$ cat config.mk
export PLATFORM = ihp-sg13g2
export DESIGN_NAME = cm0_pmu_cdc_hs_recv
export DESIGN_NICKNAME = d
export VERILOG_FILES = /design/src/rtl/cm0_pmu_cdc_hs_recv.sv
export SDC_FILE = /design/constraint.sdc
export NUM_CORES = 1
export LEC_CHECK = 0
export BUFFER_PORTS_ARGS = -buffer_cell sg13g2_buf_1
export CAP_MARGIN = 25
export CORE_AREA = 20 20 83 86
export DETAILED_ROUTE_END_ITERATION = 16
export DIE_AREA = 0 0 103 106
export GPL_TIMING_DRIVEN = 0
export MAX_ROUTING_LAYER = Metal4
export SETUP_SLACK_MARGIN = 0.2
export SYNTH_ARGS = -nofsm -noshare
export SYNTH_HDL_FRONTEND = slang
export SYNTH_SLANG_ARGS = --single-unit
export TNS_END_PERCENT = 100
$ cat constraint.sdc
create_clock -name REGCLK -period 1.1 [get_ports REGCLK]
set_input_delay 0.11 -clock REGCLK [delete_from_list [all_inputs] [get_ports REGCLK]]
set_output_delay 0.11 -clock REGCLK [all_outputs]
set_load 0.02 [all_outputs]
$ cat src/rtl/cm0_pmu_cdc_hs_recv.sv
// Receive side of the PMU four-phase req/ack crossing: synchronises REQI, captures
// DATAI, offers it locally with a valid/accept handshake and returns ACKO from a flop.
//
// state | meaning
// IDLE  | no word held, waiting for the synchronised request
// HOLD  | word captured in DATAO, VALID high, waiting for ACCEPT
// ACK   | word consumed, ACKO high, waiting for the request to drop
module cm0_pmu_cdc_hs_recv #(
    parameter int DW          = 8,
    parameter int SYNC_STAGES = 2
) (
    input  logic          REGCLK,
    input  logic          REGRESETn,
    input  logic          REQI,
    input  logic [DW-1:0] DATAI,
    input  logic          ACCEPT,
    output logic          VALID,
    output logic [DW-1:0] DATAO,
    output logic          ACKO,
    output logic          PROTERR
);

    typedef enum logic [1:0] {
        IDLE = 2'd0,
        HOLD = 2'd1,
        ACK  = 2'd2
    } state_t;

    state_t                 state;
    state_t                 state_nxt;
    logic [SYNC_STAGES-1:0] sync_q;
    logic                   reqs;
    logic                   capture;
    logic                   proto_err;

    assign reqs = sync_q[SYNC_STAGES-1];

    always_ff @(posedge REGCLK or negedge REGRESETn) begin
        if (!REGRESETn) begin
            sync_q <= '0;
        end else begin
            sync_q <= {sync_q[SYNC_STAGES-2:0], REQI};
        end
    end

    always_comb begin
        state_nxt = state;
        capture   = 1'b0;
        proto_err = 1'b0;
        case (state)
            IDLE: begin
                if (reqs) begin
                    capture   = 1'b1;
                    state_nxt = HOLD;
                end
            end
            HOLD: begin
                // a request withdrawn before consumption wins over a same-edge accept
                if (!reqs) begin
                    proto_err = 1'b1;
                    state_nxt = IDLE;
                end else if (ACCEPT) begin
                    state_nxt = ACK;
                end
            end
            ACK: begin
                if (!reqs) begin
                    state_nxt = IDLE;
                end
            end
            default: state_nxt = IDLE;
        endcase
    end

    // VALID and ACKO are dedicated flops so the sender sees a glitch-free ACK
    always_ff @(posedge REGCLK or negedge REGRESETn) begin
        if (!REGRESETn) begin
            state   <= IDLE;
            VALID   <= 1'b0;
            ACKO    <= 1'b0;
            PROTERR <= 1'b0;
            DATAO   <= '0;
        end else begin
            state <= state_nxt;
            VALID <= (state_nxt == HOLD);
            ACKO  <= (state_nxt == ACK);
            if (proto_err) begin
                PROTERR <= 1'b1;
            end
            if (capture) begin
                DATAO <= DATAI;
            end
        end
    end

    accept_known : assert property (@(posedge REGCLK) disable iff (!REGRESETn)
        VALID |-> !$isunknown(ACCEPT));

endmodule
Yosys cells after proc, flatten, opt, wreduce, memory -nomap -nowiden
Index checks and enable logic that the tools add are counted.

word-level totals
  register bits after elaboration = 15
  input port bits = 12

operators by class
  mux-type cells = 9
  eq/ne operators = 4
  reductions and logical operators = 1

operators by type and width
  operator            number
  $mux 2              4
  $pmux 2 s3          1
  $eq 2x1->1 const B  2
  $eq 2x2->1 const B  2
  $mux 1              4
  $logic_not 2->1     1

Logic depth before layout (Yosys ltp)
Gate-level depths: netlist (run 1).

  depth in word-level cells = 4
  mapped depth = 3
  gate-level depth less buffers = 3

Least setup slack after synthesis (run 1)
Ideal clock, no wire load.

  kind = register to register
  start point = reg state[1]
  end point = reg DATAO[0]
  period minus slack after synthesis = 0.835 ns
  path buffers = 0
  path slack = 0.265 ns
  arrival time = 0.713 ns
  cell stages (with the launch flop) = 4
  library setup time = 0.122 ns
  path through = dfrbpq_1 -> nand2b_2 -> nor2_2 -> mux2_1

on the way
  longest elaborated chain between the ends = 2

ends and longest elaborated chain
  what                      line  source
  start: declaration        29    state_t state;
  start signal: assignment  84    state <= state_nxt;
  $logic_not 2->1           50    case (state)
  $mux 1                    50
  end signal: assignment    82    DATAO <= '0;
  end signal: assignment    91    DATAO <= DATAI;
  end: declaration          18    output logic [DW-1:0] DATAO,

Every way passes these cells.
A chain may end at the register's enable or synchronous reset.

Final worst setup path (run 1)
  start point = reg state[1]
  end point = reg DATAO[2]

Same word-level chain as after synthesis.

==> flow_metrics.py, run 1 <==
metrics = {
    "sta": {
        "min_period_over_period": 0.7147,
        "timing.final.crit_period_ns": 0.7862,
        "slew_violations": 0,
        "finalHoldViolCount": 0,
        "drv_fanout": 0,
        "hold_ws_ns": 0.01692,
        "relSlewSlack": 0.9128,
        "finalSetupViolations": 0,
        "max_freq_mhz": 1272,
        "tightestPinTransition_ns": 0.2186,
        "finClkSkew_ns": 0.002205,
        "fin_setup_tns_ns": 0,
        "rsz0062_at_grt": "no",
    },
    "critical_path": {
        "r2r-start": "state[1]",
        "required_ns": 1.16,
        "worstSetupPathType": "reg2reg",
        "reg2regPathDepth": 4,
        "endpoint_kind": "register",
        "worstSetupStartpointType": "register",
        "worstPathMaxFanout": 8,
        "worst_r2r_endpoint": "DATAO[2]",
        "arrival_ns": 0.84,
        "r2r_setup_slack_ns": 0.31,
    },
    "logic_synthesis": {
        "syn_area_um2": 872.7,
        "ys_types": 10,
        "synth_top_area_frac": 0.7297,
        "synthCells": 30,
        "ys_top_cells_by_area": "dfrbpq_1, mux2_1, a21oi_1",
        "synth_area_per_cell_um2": 29.09,
        "ys_seq_area_frac": 0.7297,
        "synth_seq_cells": 13,
        "yosysTopAreaCell": "dfrbpq_1",
        "synth_nets": 42,
        "ys.warnings.count": 1,
    },
    "grt": {
        "grtUsagemetal4": 0,
        "use_metal2": 0.05701,
        "grt_pass1_vias": 309,
        "grt_pass1_wl_um": 2318,
        "grt_max_degree": 9,
        "top_usage_layer": "Metal2",
        "grt_use_total": 0.03086,
        "antenna_found_initial": 0,
        "use_metal3": 0.03423,
        "grt_overflow": 0,
    },
    "pwr": {
        "switching_share": 0.1850,
        "power_switching_mw": 0.1889,
        "leakage_nw": 169.5,
        "pwr-share-clk": 0.144,
        "powerDensity_nw_per_um2": 925.2,
        "pwr-share-comb": 0.144,
        "ir_drop_mv": 2.449,
        "internal_power_mw": 0.8316,
        "pwr-share-seq": 0.712,
        "totalPowerFinal_mw": 1.021,
    },
    "hold_path": {
        "hold_depth": 1,
        "holdPathEnd": "sync_q[0]",
        "hp-start": "REQI",
        "hp-class": "in2reg",
    },
    "drt": {
        "via_count": 285,
        "post_drt_wl_per_cell_um": 26.81,
        "vias_per_cell": 4.831,
        "ant_nets": 0,
        "routed_wirelength_um": 1582,
        "drt_iter0_markers": 8,
        "drcViolationCount": 0,
        "drtPass1Iterations": 3,
    },
    "clock_network": {
        "cts_resized": 0,
        "path_clk_slew_ns": 0.07,
        "clk_root_buffer_cell": "buf_2",
        "cts_buffers": 3,
        "clock_sinks": 13,
        "cts_tree": "done",
        "htreeDepth": 1,
        "max-clock-path-buffers": 2,
        "clock_latency_ns": 0.17,
    },
    "run": {
        "drv_cap": 0,
    },
    "run_status": {
        "outcome": "complete, no violations",
    },
    "placed_design": {
        "io_buffers": 22,
        "gp_congestion": 0.6384,
        "place_inst": 54,
        "dp_hpwl_um": 1336,
    },
    "cells_and_area": {
        "layout_common_cells": "buf_1, dfrbpq_1, mux2_1, buf_2",
        "multi_input_area_um2": 230.4,
        "layout_commonest_cell": "buf_1",
        "final_layout_size_suffix_gt1_frac": 0.1017,
        "area_growth_pct": 26.40,
        "diodes": 0,
        "nFillCells": 260,
        "finalNetCount": 72,
        "final_cell_count_no_fill": 59,
        "final-seq-area_um2": 636.9,
    },
    "floorplanning": {
        "core_um2": 3774,
        "io_pins": 23,
        "die_w_um": 103,
        "start_util": 0.2312,
        "core.rowCount": 16,
        "die_area_um2": 10920,
        "chipHeight_um": 106,
        "num_tap_cells": 0,
    },
}
-- power groups by stage --
stage	Combinational (mW)	Clock (mW)	Sequential, mW
final	0.147	0.147	0.727
after global routing	0.159	0.170	0.732
after CTS	0.145	0.154	0.727
after detailed placement	0.145	0	0.739
after global placement	0.143	0	0.736
after floorplan	0.0485	0	0.771
-- state kept, by name (all words and copies together) (netlist names) --
name and cells:
sync_q 2, DATAO 8, PROTERR 1, VALID 1, state 1
-- metrics by stage --
| stage | cell area (um^2) | utilization | setup WS, ns |
|---|---|---|---|
| floorplan | 872.7 | - | 0.2647 |
| global placement | 1032 | 0.2736 | 0.2394 |
| detailed placement | 1047 | 0.2774 | 0.2195 |
| CTS | 1080 | 0.2861 | 0.2065 |
| global route | 1103 | 0.2923 | 0.2574 |
| finish | 1103 | 0.2923 | 0.3138 |
-- repair_timing --
item,in CTS,in global routing
hold buffers,0,0
setup endpoints to repair,0,8
setup buffers,0,1
hold endpoints to repair,0,0
-- worst max-delay path: stages (launching register included) --
cell	delay [ns]
dfrbpq_1	0.22
nand2b_2	0.13
nor2_2	0.08
buf_8	0.10
mux2_1	0.15
-- worst max-delay path by stage --
| stage | from | endpoint | slack (ns) | depth (start not counted) |
|---|---|---|---|---|
| floorplan | state[1] | DATAO[0] | 0.26 | 3 |
| global placement | state[1] | DATAO[4] | 0.24 | 3 |
| detailed placement | state[1] | DATAO[2] | 0.22 | 3 |
| CTS | state[1] | DATAO[2] | 0.21 | 3 |
| global route | state[1] | DATAO[5] | 0.26 | 4 |
| finish | state[1] | DATAO[2] | 0.31 | 4 |
-- cells by family (layout without fill, tap and decap cells) --
group           after synthesis  count (layout)  synth area share
flops                        13              13            0.7297
mux                           8               8            0.1663
simple gates                  5               5           0.06237
compound gates                3               3           0.03534
buf+inv                       1              30          0.006237
-- cell type report --
| type | instances | share of cell area |
|---|---|---|
| Clock buffer | 3 | 0.02467 |
| Clock inverter | 1 | 0.004934 |
| Inverter | 1 | 0.004934 |
| Multi-Input combinational cell | 16 | 0.2089 |
| Sequential cell | 13 | 0.5773 |
| Timing Repair Buffer | 25 | 0.1793 |
-- cells in the mapped netlist (all sizes together) --
library cell	number
a21oi	2
inv	1
mux2	8
dfrbpq	13
nand3b	1
nor2	2
nand2b	2
a21o	1
-- per-layer routing --
metal   up-vias  wire length (um)  share of wire
Metal5        -                 0              0
Metal4        0                 0              0
Metal3        0               792           0.50
Metal2      114               789           0.50
Metal1      171                 -              -
No activity file was read; power rests on OpenSTA's default activity.
==> run 2: changes to the inputs <==
clock period = 0.8 ns   (was 1.1 ns; I/O delays follow)
==> flow_metrics.py, run 2 (synthesis gave the netlist of run 1 again) <==
metrics = {
    "run_status": {
        "outcome": "complete, no violations",
    },
    "cells_and_area": {
        "final_util": 0.3260,
        "final-seq-area_um2": 647.7,
        "nFillCells": 252,
        "top_regs": "DATAO: 8 flops, sync_q: 2 flops",
        "finish.instance_area_um2": 1230,
        "area_growth_pct": 40.96,
        "finalNetCount": 76,
        "diodes": 0,
        "largest_reg_flops": 8,
        "layout_common_cells": "buf_1, buf_2, mux2_1, dfrbpq_1, dfrbpq_2",
        "layout_commonest_cell": "buf_1",
        "multi_input_area_um2": 230.4,
        "final_layout_size_suffix_gt1_frac": 0.3651,
        "top_register": "DATAO",
    },
    "sta": {
        "timing.final.crit_period_ns": 0.7249,
        "finClkSkew_ns": 0.007142,
        "drv_fanout": 0,
        "tightestPinTransition_ns": 0.2237,
        "slew_violations": 0,
        "rsz0062_at_grt": "yes",
        "hold_ws_ns": 0.07264,
        "relSlewSlack": 0.9108,
        "fin_setup_tns_ns": 0,
        "max_freq_mhz": 1380,
        "min_period_over_period": 0.9061,
        "finalHoldViolCount": 0,
        "finalSetupViolations": 0,
    },
    "critical_path": {
        "worstPathMaxFanout": 8,
        "r2r_setup_slack_ns": 0.08,
        "critical_path.slowest_cell": "dfrbpq_2",
        "startpoint": "state[1]",
        "cpPeakStageDelay_ns": 0.20,
        "path_cells": "nand2b_2 -> nor2_2 -> buf_8 -> mux2_1",
        "endpoint_kind": "register",
        "required_ns": 0.86,
        "endpoint": "DATAO[4]",
        "arrival_ns": 0.78,
        "worstSetupStartpointType": "register",
        "worstSetupPathType": "reg2reg",
        "reg2regPathDepth": 4,
        "r2r-start": "state[1]",
        "worst_r2r_endpoint": "DATAO[4]",
    },
    "clock_network": {
        "clk_root_buffer_cell": "buf_2",
        "clock_latency_ns": 0.17,
        "cts_tree": "done",
        "cts_buffers": 3,
        "path_clk_slew_ns": 0.07,
        "max-clock-path-buffers": 2,
        "htreeDepth": 1,
        "clock_sinks": 13,
    },
    "pwr": {
        "totalPowerFinal_mw": 1.468,
        "ir_drop_mv": 3.534,
        "leakage_nw": 166.1,
        "powerDensity_nw_per_um2": 1193,
    },
    "drt": {
        "via_count": 305,
        "ant_nets": 0,
        "drtPass1Iterations": 2,
        "drt_iter0_markers": 6,
        "vias_per_cell": 4.841,
        "drcViolationCount": 0,
        "post_drt_wl_per_cell_um": 26.29,
        "routed_wirelength_um": 1656,
    },
    "floorplanning": {
        "core.rowCount": 16,
        "chipHeight_um": 106,
        "die_w_um": 103,
        "core_um2": 3774,
        "die_area_um2": 10920,
        "io_pins": 23,
        "start_util": 0.2312,
        "num_tap_cells": 0,
    },
    "placed_design": {
        "place_area_um2": 1049,
        "gp_congestion": 0.6386,
        "dp_hpwl_um": 1363,
        "io_buffers": 22,
    },
    "grt": {
        "grt_pass1_wl_um": 2440,
        "grt_max_degree": 9,
        "antenna_found_initial": 0,
        "grt_use_total": 0.03208,
        "grt_pass1_vias": 356,
        "grt_overflow": 0,
    },
    "run": {
        "drv_cap": 0,
    },
    "hold_path": {
        "hp-class": "in2reg",
    },
}
-- run 2: per-layer routing --
layer	routed length, um	GRT usage	vias up
Metal5	0	-	-
Metal4	0	0	0
Metal3	808	0.04279	0
Metal1	-	-	179
Metal2	848	0.04920	126
-- run 2: how the worst min path moves through the flow --
stage	depth (start not counted)	start	end
2_1_floorplan	0	REQI	sync_q[0]
3_3_place_gp	1	REQI	sync_q[0]
6_report	2	ACCEPT	VALID
4_1_cts	2	ACCEPT	VALID
3_5_place_dp	1	REQI	sync_q[0]
5_1_grt	2	ACCEPT	VALID
-- run 2: repair_timing --
item / 4_1_cts / 5_1_grt
pin swaps: 1 / 1
setup endpoints to repair: 11 / 20
hold endpoints to repair: 1 / 0
gates resized for setup: 7 / 13
hold buffers: 1 / 0
setup buffers: 4 / 0
-- run 2: worst max-delay path, delay by kind of cell (launching register included) --
family                 cells  cell delay [ns]
flip-flops                 1             0.20
multiplexers               1             0.15
buffers and inverters      1             0.10
AND/OR/NAND/NOR            2             0.17
-- run 2: report_power, final --
part | total [mW] | internal, mW | switching (mW)
Clock | 0.203 | 0.0790 | 0.124
Combinational | 0.255 | 0.147 | 0.108
Sequential | 1.01 | 0.977 | 0.0325
-- run 2: final cells by class --
class,instances,area share
inverters,1,0.004425
repair buffers,29,0.2552
clock buffers,3,0.02212
multi-input cells,16,0.1873
clock inverters,1,0.004425
flip-flops and latches,13,0.5266
-- run 2: per-stage QoR --
stage	worst slack (ns)	cells
final	0.07513	63
after global routing	0.04353	63
after CTS	0.06732	63
after detailed placement	-0.07118	54
after global placement	-0.05516	52
after floorplan	-0.005854	30
==> run 3: changes to the inputs <==
BUFFER_PORTS_ARGS = unset   (was -buffer_cell sg13g2_buf_1)
DONT_BUFFER_PORTS = 1   (was unset)
==> flow_metrics.py, run 3 (synthesis gave the netlist of run 1 again) <==
metrics = {
    "hold_path": {
        "hp-class": "in2reg",
    },
    "cells_and_area": {
        "nFillCells": 257,
        "layout_common_cells": "dfrbpq_1, mux2_1, dlygate4sd3_1, buf_2",
        "layout_commonest_cell": "dfrbpq_1",
        "diodes": 0,
        "top_register": "DATAO",
        "top_regs": "DATAO: 8 flops, sync_q: 2 flops",
        "final_util": 0.2721,
        "multi_input_area_um2": 235.9,
        "area_growth_pct": 17.67,
        "finish.instance_area_um2": 1027,
        "final_layout_size_suffix_gt1_frac": 0.2195,
        "final-seq-area_um2": 640.5,
        "finalNetCount": 54,
        "largest_reg_flops": 8,
        "final_cell_count_no_fill": 41,
    },
    "sta": {
        "relSlewSlack": 0.9284,
        "timing.final.crit_period_ns": 0.8004,
        "fin_setup_tns_ns": -0.0004352,
        "finClkSkew_ns": 0.0006672,
        "drv_fanout": 0,
        "hold_ws_ns": 0.03225,
        "max_freq_mhz": 1249,
        "slew_violations": 0,
        "finalHoldViolCount": 0,
        "tightestPinTransition_ns": 0.1795,
        "fin_ws_ns": -0.0004352,
        "rsz0062_at_grt": "yes",
        "min_period_over_period": 1.001,
        "finalSetupViolations": 1,
    },
    "critical_path": {
        "worstSetupPathType": "reg2reg",
        "endpoint_kind": "register",
        "worstPathMaxFanout": 8,
        "worstSetupStartpointType": "register",
        "required_ns": 0.86,
        "arrival_ns": 0.86,
    },
    "pwr": {
        "leakage_nw": 176.4,
        "pwr-share-seq": 0.774,
        "power_switching_mw": 0.2482,
        "ir_drop_mv": 4.207,
        "totalPowerFinal_mw": 1.374,
        "powerDensity_nw_per_um2": 1338,
        "pwr-share-comb": 0.078,
        "internal_power_mw": 1.126,
        "switching_share": 0.1806,
        "pwr-share-clk": 0.148,
    },
    "floorplanning": {
        "core_um2": 3774,
        "die_area_um2": 10920,
        "io_pins": 23,
        "chipHeight_um": 106,
        "die_w_um": 103,
        "num_tap_cells": 0,
        "core.rowCount": 16,
        "start_util": 0.2312,
    },
    "drt": {
        "drcViolationCount": 0,
        "wl_metal2_um": 792,
        "routed_wirelength_um": 1620,
        "wl_metal4_um": 0,
        "metal3WireLength_um": 828,
        "ant_nets": 0,
        "post_drt_wl_per_cell_um": 39.51,
        "drtPass1Iterations": 2,
        "via_count": 244,
        "drt_iter0_markers": 17,
        "vias_per_cell": 5.951,
    },
    "clock_network": {
        "htreeDepth": 1,
        "clock_latency_ns": 0.17,
        "max-clock-path-buffers": 2,
        "clock_sinks": 13,
        "path_clk_slew_ns": 0.07,
        "cts_tree": "done",
        "clk_root_buffer_cell": "buf_2",
        "cts_buffers": 3,
    },
    "placed_design": {
        "io_buffers": 0,
        "place_area_um2": 874.5,
        "place_inst": 30,
        "dp_slack_ns": -0.1085,
        "gp_congestion": 0.6459,
    },
    "grt": {
        "grt_use_total": 0.03249,
        "antenna_found_initial": 0,
        "grt_max_degree": 9,
        "grt_pass1_wl_um": 2368,
        "grt_overflow": 0,
        "grt_pass1_vias": 289,
    },
    "run_status": {
        "outcome": "finished, violations left",
        "violations": "negative setup slack",
    },
    "run": {
        "drv_cap": 0,
    },
}
-- run 3: layout make-up --
cell class                      instances  area share
Clock inverter                          1    0.005300
Multi-Input combinational cell         16      0.2297
Timing Repair Buffer                    7      0.1095
Inverter                                1    0.005300
Clock buffer                            3     0.02650
Sequential cell                        13      0.6237
-- run 3: path summary, 6_finish.rpt --
kind / start / endpoint / slack, ns / cells after the start
min in group asynchronous: REGRESETn / DATAO[2] / 0.38 / 1
setup / recovery: state[1] / DATAO[2] / -0.0004 / 4
hold reg to reg: sync_q[0] / sync_q[1] / 0.20 / 0
hold / removal: DATAI[3] / DATAO[3] / 0.03 / 1
setup reg to reg: state[1] / DATAO[2] / -0.0004 / 4
max in group asynchronous: REGRESETn / PROTERR / 0.26 / 1
-- run 3: timing repair --
item	4_1_cts	5_1_grt
endpoints found under the setup margin	9	10
pin swaps	1	1
hold buffers	4	1
resized for setup	1	1
setup buffers	2	0
hold endpoints to repair	8	6
-- run 3: layer usage --
layer	global-route usage	up-vias	share of wire
Metal2	0.05149	109	0.49
Metal4	0	0	0
Metal3	0.04213	0	0.51
Metal5	-	-	0
Metal1	-	135	-
-- run 3: worst max-delay path, cell delays in order, from the launching register on --
cell,delay (ns)
dfrbpq_2,0.24
nand2b_2,0.13
nor2_2,0.07
buf_8,0.10
mux2_1,0.15
-- run 3: power by group through the flow --
stage / sequential [mW] / clock [mW] / combinational [mW]
after floorplan: 1.06 / 0 / 0.0668
after detailed placement: 1.09 / 0 / 0.0733
final: 1.06 / 0.203 / 0.107
after CTS: 1.07 / 0.213 / 0.101
after global routing: 1.08 / 0.236 / 0.116
after global placement: 1.09 / 0 / 0.0714
